File: src/rtl/spi_cmd_ctrl.sv
// spi_cmd_ctrl: sys_clk-side command sequencer that turns spi_byte bytes into single-byte bus transactions.
// Define SPI_CMD_AUTOINC_EN to enable WRITE_NEXT/READ_NEXT; ADDR_WIDTH must be at least 17.
module spi_cmd_ctrl #(
  parameter int ADDR_WIDTH  = 17,
  parameter int SYNC_STAGES = 2
) (
  input  logic                  sys_clk,
  input  logic                  reset,
  input  logic                  spi_cs_n,
  input  logic                  spi_done,
  input  logic [7:0]            spi_rx_data,
  output logic [7:0]            spi_tx_data,
  output logic                  bus_req,
  output logic                  bus_we,
  output logic [ADDR_WIDTH-1:0] bus_addr,
  output logic [7:0]            bus_wr_data,
  input  logic                  bus_ack,
  input  logic [7:0]            bus_rd_data,
  output logic                  busy,
  output logic                  error
);

  typedef enum logic [2:0] {
    S_IDLE,
    S_ADDR_HI,
    S_ADDR_LO,
    S_DATA,
    S_BUS,
    S_ERR
  } state_t;

  state_t                  state_q, state_d;
  logic [SYNC_STAGES-1:0]  cs_sync_q, cs_sync_d;
  logic [SYNC_STAGES-1:0]  done_sync_q, done_sync_d;
  logic                    cs_prev_q, cs_prev_d;
  logic                    done_prev_q, done_prev_d;
  logic                    bus_req_q, bus_req_d;
  logic                    bus_we_q, bus_we_d;
  logic [ADDR_WIDTH-1:0]   bus_addr_q, bus_addr_d;
  logic [7:0]              bus_wr_data_q, bus_wr_data_d;
  logic [7:0]              spi_tx_data_q, spi_tx_data_d;
  logic                    busy_q, busy_d;
  logic                    error_q, error_d;
`ifdef SPI_CMD_AUTOINC_EN
  logic [ADDR_WIDTH-1:0]   stored_addr_q, stored_addr_d;
`endif

  logic cs_s;
  logic done_s;
  logic byte_valid;
  logic cs_fall;

  // Both synchronisers reset to 1 so the idle-high lines never look like an edge after reset.
  always_comb begin
    cs_sync_d   = {cs_sync_q[SYNC_STAGES-2:0], spi_cs_n};
    done_sync_d = {done_sync_q[SYNC_STAGES-2:0], spi_done};
    cs_s        = cs_sync_q[SYNC_STAGES-1];
    done_s      = done_sync_q[SYNC_STAGES-1];
    cs_prev_d   = cs_s;
    done_prev_d = done_s;
    byte_valid  = done_s & ~done_prev_q & ~cs_s;
    cs_fall     = cs_prev_q & ~cs_s;
  end

  always_comb begin
    state_d       = state_q;
    bus_req_d     = bus_req_q;
    bus_we_d      = bus_we_q;
    bus_addr_d    = bus_addr_q;
    bus_wr_data_d = bus_wr_data_q;
    spi_tx_data_d = spi_tx_data_q;
    error_d       = error_q;
`ifdef SPI_CMD_AUTOINC_EN
    stored_addr_d = stored_addr_q;
`endif
    if (cs_fall) begin
      error_d = 1'b0;
    end

    case (state_q)
      S_IDLE: begin
        if (byte_valid) begin
          if (!spi_rx_data[7]) begin
            bus_we_d       = ~spi_rx_data[6];
            bus_addr_d     = '0;
            bus_addr_d[16] = spi_rx_data[0];
            state_d        = S_ADDR_HI;
          end else begin
`ifdef SPI_CMD_AUTOINC_EN
            bus_we_d   = ~spi_rx_data[6];
            bus_addr_d = stored_addr_q + ADDR_WIDTH'(1);
            state_d    = spi_rx_data[6] ? S_BUS : S_DATA;
`else
            error_d = 1'b1;
            state_d = S_ERR;
`endif
          end
        end
      end
      S_ADDR_HI: begin
        if (cs_s) begin
          state_d = S_IDLE;
        end else if (byte_valid) begin
          bus_addr_d[15:8] = spi_rx_data;
          state_d          = S_ADDR_LO;
        end
      end
      S_ADDR_LO: begin
        if (cs_s) begin
          state_d = S_IDLE;
        end else if (byte_valid) begin
          bus_addr_d[7:0] = spi_rx_data;
          state_d         = bus_we_q ? S_DATA : S_BUS;
        end
      end
      S_DATA: begin
        if (cs_s) begin
          state_d = S_IDLE;
        end else if (byte_valid) begin
          bus_wr_data_d = spi_rx_data;
          state_d       = S_BUS;
        end
      end
      // Once here the transaction always completes, regardless of cs_n or further bytes.
      S_BUS: begin
        if (bus_req_q && bus_ack) begin
          bus_req_d = 1'b0;
          if (!bus_we_q) begin
            spi_tx_data_d = bus_rd_data;
          end
`ifdef SPI_CMD_AUTOINC_EN
          stored_addr_d = bus_addr_q;
`endif
          state_d = S_IDLE;
        end else begin
          bus_req_d = 1'b1;
        end
      end
      S_ERR: begin
        if (cs_s) begin
          state_d = S_IDLE;
        end
      end
      default: begin
        state_d = S_IDLE;
      end
    endcase

    busy_d = (state_d != S_IDLE);
  end

  always_ff @(posedge sys_clk) begin
    if (reset) begin
      state_q       <= S_IDLE;
      cs_sync_q     <= '1;
      done_sync_q   <= '1;
      cs_prev_q     <= 1'b1;
      done_prev_q   <= 1'b1;
      bus_req_q     <= 1'b0;
      bus_we_q      <= 1'b0;
      bus_addr_q    <= '0;
      bus_wr_data_q <= '0;
      spi_tx_data_q <= '0;
      busy_q        <= 1'b0;
      error_q       <= 1'b0;
`ifdef SPI_CMD_AUTOINC_EN
      stored_addr_q <= '0;
`endif
    end else begin
      state_q       <= state_d;
      cs_sync_q     <= cs_sync_d;
      done_sync_q   <= done_sync_d;
      cs_prev_q     <= cs_prev_d;
      done_prev_q   <= done_prev_d;
      bus_req_q     <= bus_req_d;
      bus_we_q      <= bus_we_d;
      bus_addr_q    <= bus_addr_d;
      bus_wr_data_q <= bus_wr_data_d;
      spi_tx_data_q <= spi_tx_data_d;
      busy_q        <= busy_d;
      error_q       <= error_d;
`ifdef SPI_CMD_AUTOINC_EN
      stored_addr_q <= stored_addr_d;
`endif
    end
  end

  assign spi_tx_data = spi_tx_data_q;
  assign bus_req     = bus_req_q;
  assign bus_we      = bus_we_q;
  assign bus_addr    = bus_addr_q;
  assign bus_wr_data = bus_wr_data_q;
  assign busy        = busy_q;
  assign error       = error_q;

endmodule

File: config.mk
export PLATFORM = asap7
export DESIGN_NAME = spi_cmd_ctrl
export DESIGN_NICKNAME = d
export VERILOG_FILES = /design/src/rtl/spi_cmd_ctrl.sv
export SDC_FILE = /design/constraint.sdc
export NUM_CORES = 1
export LEC_CHECK = 0
export BUFFER_PORTS_ARGS = -buffer_cell BUFx2_ASAP7_75t_R
export CAP_MARGIN = 20
export CORE_MARGIN = 1
export CORE_UTILIZATION = 30
export CORNER = TC
export DETAILED_ROUTE_END_ITERATION = 12
export PLACE_DENSITY = 0.55
export SYNTH_ARGS = -nofsm -noshare
export SYNTH_HDL_FRONTEND = slang
export SYNTH_SLANG_ARGS = --single-unit
File: constraint.sdc
# times in ps, capacitances in fF
create_clock -name sys_clk -period 690 [get_ports sys_clk]
set_clock_uncertainty 5 [all_clocks]
set_input_delay 34.5 -clock sys_clk [delete_from_list [all_inputs] [get_ports sys_clk]]
set_output_delay 34.5 -clock sys_clk [all_outputs]
set_load 1 [all_outputs]
# == Yosys cells after proc, flatten, opt, wreduce, memory -nomap -nowiden ==
# Index checks and enable logic that the tools add are counted.
# totals
regBits,46
in_bits,21
output_inout_bits,37
word_cells,66
# op_classes
eq_ne,11
muxes,23
bitwise,8
n_reduce_logical,10
# ops
operator,n
two-way mux 3 bit,11
two-way mux 16 bit,2
one-hot mux 8 bit (2 select lines),2
one-hot mux 3 bit (6 select lines),1
two-way mux 8 bit,2
!= test 2 bit (second input constant),6
AND reduction 5 bit,2
AND reduction 3 bit,3
equality test 3 x 2 -> 1 bit (second input constant),2
equality test 3 bit (second input constant),2
two-way mux 1 bit,5
NOT 1 bit,5
nonzero test 2 bit,2
bitwise AND 1 bit,3
equality test 3 x 1 -> 1 bit (second input constant),1
zero test 3 bit,1
nonzero test 3 bit,1
logical AND 1 bit,1

# == Depth between registers and ports, before layout ==
# depth
depth_word,7
depth_mapped,8
depth_no_buf,5

# == Worst setup path before layout ==
# No wires, ideal clock.
# synth_path
path_kind,register to register
startpoint,register state_q[0]
endpoint,register spi_tx_data_q[5] (netlist: spi_tx_data[5])
setup_ps,20.1
arrival_time_ps,243.6
path_slack_ps,421.3
path_stages_with_launch,8
path_buffers,2
cell_sequence,DFFHQNx1 INVx2 OR4x1 OR3x1 BUFx6f BUFx12f NAND2x1 OA211x2
# synth_between
elab_chain_len,2
# synth_lines
item,line,rtl
from (decl),32,"state_t state_q, state_d;"
from (signal assigned),170,state_q <= state_d;
equality test 3 bit,80,case (state_q)
AND reduction 3 bit (no line),--,
to (signal assigned),179,spi_tx_data_q <= spi_tx_data_d;
to (decl),41,"logic [7:0] spi_tx_data_q, spi_tx_data_d;"
# No other way between the ends.
# A chain may end at the register's enable or synchronous reset.

# == Worst setup path in the final report ==
# layout_path
startpoint,register state_q[1]
endpoint,register spi_tx_data_q[4] (netlist: spi_tx_data[4])
# The elaborated chain is that of the path after synthesis.

==> flow_metrics.py <==
metrics = {
    "placed_design": {
        "gp_congestion": 0.503,
        "dp_hpwl_um": 406,
        "place_ws_ps": 389,
        "port_buffers": 57,
    },
    "timing": {
        "setup_ws_ps": 381,
        "clock.fmax_ghz": 3.23,
        "rsz0062_at_grt": "no",
        "final_hold_viol_count": 0,
        "finalCritPeriodShare": 0.449,
        "final_max_slew_viol_count": 0,
        "worst_pin_slew_ps": 131,
        "period_minus_slack_ps": 309,
        "setup_tns_ps": 0,
        "finalSetupViolations": 0,
        "slew_headroom": 0.590,
    },
    "finish": {
        "antenna_cells": 0,
        "mostFrequentLayoutCells": "BUFx2, DFFHQNx1, INVx1",
        "nets": 313,
        "final_common_cell": "BUFx2",
        "fin_util": 0.387,
        "drive_gt1_frac": 0.488,
        "syn2layout_area_growth_pct": 24.8,
    },
    "min_path": {
        "hp-class": "in2reg",
        "hold_start": "spi_rx_data[0]",
        "worstHoldPathCells": 2,
        "hold_end": "bus_wr_data[0]$_SDFFE_PP0P_",
    },
    "drt": {
        "wl_per_cell_um": 1.50,
        "viasPerCell": 5.44,
        "drtIter0Drc": 87,
        "drt-pass1-iter-count": 2,
        "vias": 1973,
        "drc": 0,
        "antenna_left": 0,
        "wirelength_um": 545,
    },
    "logic_synthesis": {
        "yosysWarnings": 1,
        "async_flop_share": 0,
        "ys_seq_area_frac": 0.473,
        "ys_top_cells_by_area": "DFFHQNx1, OA211x2, NAND2x1",
        "yosysUniqueCellTypes": 27,
        "ys_seq_elements": 46,
        "yosysTopAreaCell": "DFFHQNx1",
        "synth_cells": 220,
        "synth_area_um2": 28.3,
        "synth_top_area_frac": 0.473,
        "synth.net_count": 241,
        "synth.avg_cell_area_um2": 0.129,
        "ys.flop_type": "DFFHQNx1",
    },
    "global_routing": {
        "grt_pass1_vias": 1885,
        "grt_pass1_wl_um": 865,
        "grt-ovfl-total": 0,
        "track_usage": 0.0491,
        "grt_max_degree": 43,
    },
    "clocking": {
        "h-tree-depth": 2,
        "cts_root_buffer": "BUFx2",
        "cts_buffers": 5,
        "cts_tree": "done",
        "cts_num_sinks": 46,
        "clock_latency_ps": 57,
        "clk_pin_slew_ps": 45,
        "cts.path.max_buffers": 2,
        "cts_resized": 0,
    },
    "die": {
        "start_util": 0.310,
        "die_y_um": 11.7,
        "die_x_um": 11.7,
        "core_um2": 91.3,
        "die_area_um2": 137,
        "pin_count": 58,
        "std_cell_rows": 35,
    },
    "setup_path": {
        "crit_path_max_fanout": 16,
        "r2r_cells": 5,
        "endpoint_kind": "flip-flop",
        "arrival_ps": 348,
        "r2r-end": "spi_tx_data[4]$_SDFFE_PP0P_",
        "critPathKind": "reg2reg",
        "reg2reg_from": "state_q[1]$_SDFF_PP0_",
        "cp_data_required_time_ps": 728,
        "critPathLaunchType": "flip-flop",
        "r2r_slack_ps": 381,
    },
    "pwr": {
        "power.total_mw": 0.123,
        "ir_worst_vdd_mv": 1.01,
        "power.leakage_nw": 34.8,
        "power_density_nw_per_um2": 3470,
    },
    "job": {
        "maxCapViolCount": 0,
    },
    "run_status": {
        "status": "completed",
    },
}
==> metrics by stage <==
step | instances | cell area (um2) | hold slack, ps
finish | 363 | 35.4 | 1.93
detailed placement | 337 | 33.4 | 41.1
global placement | 337 | 33.4 | 40.9
CTS | 360 | 35.1 | 0.0850
global route | 363 | 35.4 | 0.00526
floorplan | 220 | 28.3 | 25.6
==> power breakdown <==
| group | internal, mW | total, mW | switching, mW |
|---|---|---|---|
| logic | 0.00367 | 0.00708 | 0.00338 |
| clock network | 0.00966 | 0.0369 | 0.0272 |
| registers | 0.0784 | 0.0788 | 0.000379 |
==> worst max-delay path: stages, from the launching register on <==
cell and delay [ps]:
DFFHQNx1 97, INVx5 18, OR4x1 41, OR3x1 77
NAND2x1 25, OA211x2 30
==> worst max-delay path by stage <==
stage	from	cells past startpoint	slack (ps)	end
finish	state_q[1]$_SDFF_PP0_	5	381	spi_tx_data[4]$_SDFFE_PP0P_
global route	state_q[1]$_SDFF_PP0_	5	369	spi_tx_data[1]$_SDFFE_PP0P_
CTS	state_q[1]$_SDFF_PP0_	5	382	spi_tx_data[4]$_SDFFE_PP0P_
detailed placement	state_q[1]$_SDFF_PP0_	5	389	spi_tx_data[6]$_SDFFE_PP0P_
global placement	state_q[1]$_SDFF_PP0_	5	392	spi_tx_data[2]$_SDFFE_PP0P_
floorplan	state_q[0]$_SDFF_PP0_	7	421	spi_tx_data[5]$_SDFFE_PP0P_
==> metal layers <==
layer | vias up | track usage | routed length, um
M7 | - | 0 | 0
M6 | 0 | 0 | 0
M5 | 0 | 0.0198 | 24
M4 | 29 | 0.0226 | 55
M3 | 104 | 0.0886 | 242
M2 | 991 | 0.111 | 223
M1 | 849 | - | -
==> cells in the mapped netlist (all sizes together), types with 2 or more instances <==
library cell and count:
INV 47, DFFHQN 46, NAND2 23, OA211 22
AND2 18, BUF 11, NOR2 11, OA21 11
AO22 8, AND3 5, OR2 3, OR3 3
OR4 3, AO21 2, AO32 2
==> sequential cells by signal (all words and copies together) (netlist names) <==
register / count
bus_addr: 17
busy: 1
done_sync_q: 2
bus_wr_data: 8
bus_we: 1
cs_sync_q: 2
state_q: 3
bus_req: 1
error: 1
spi_tx_data: 8
cs_prev_q: 1
done_prev_q: 1
==> what timing repair did <==
item                                   CTS  global route
setup buffers                            0             0
hold buffers                            15             3
endpoints found under the hold margin   14             3
==> final cells by class <==
class | instances | area [um2]
timing repair buffer | 76 | 5.55
fill | 470 | 56.0
clock buffer | 5 | 0.365
clock inverter | 3 | 0.248
multi-input combinational | 116 | 11.6
sequential | 46 | 13.4
tap | 70 | 2.04
inverter | 47 | 2.13
==> logic make-up (layout without fill, tap and decap cells) <==
logic type	count (synthesis)	after routing	share of synthesized area
simple gates	69	69	0.219
buf+inv	58	131	0.117
compound gates	47	47	0.191
flops	46	46	0.473
No activity file was read; power rests on OpenSTA's default activity.
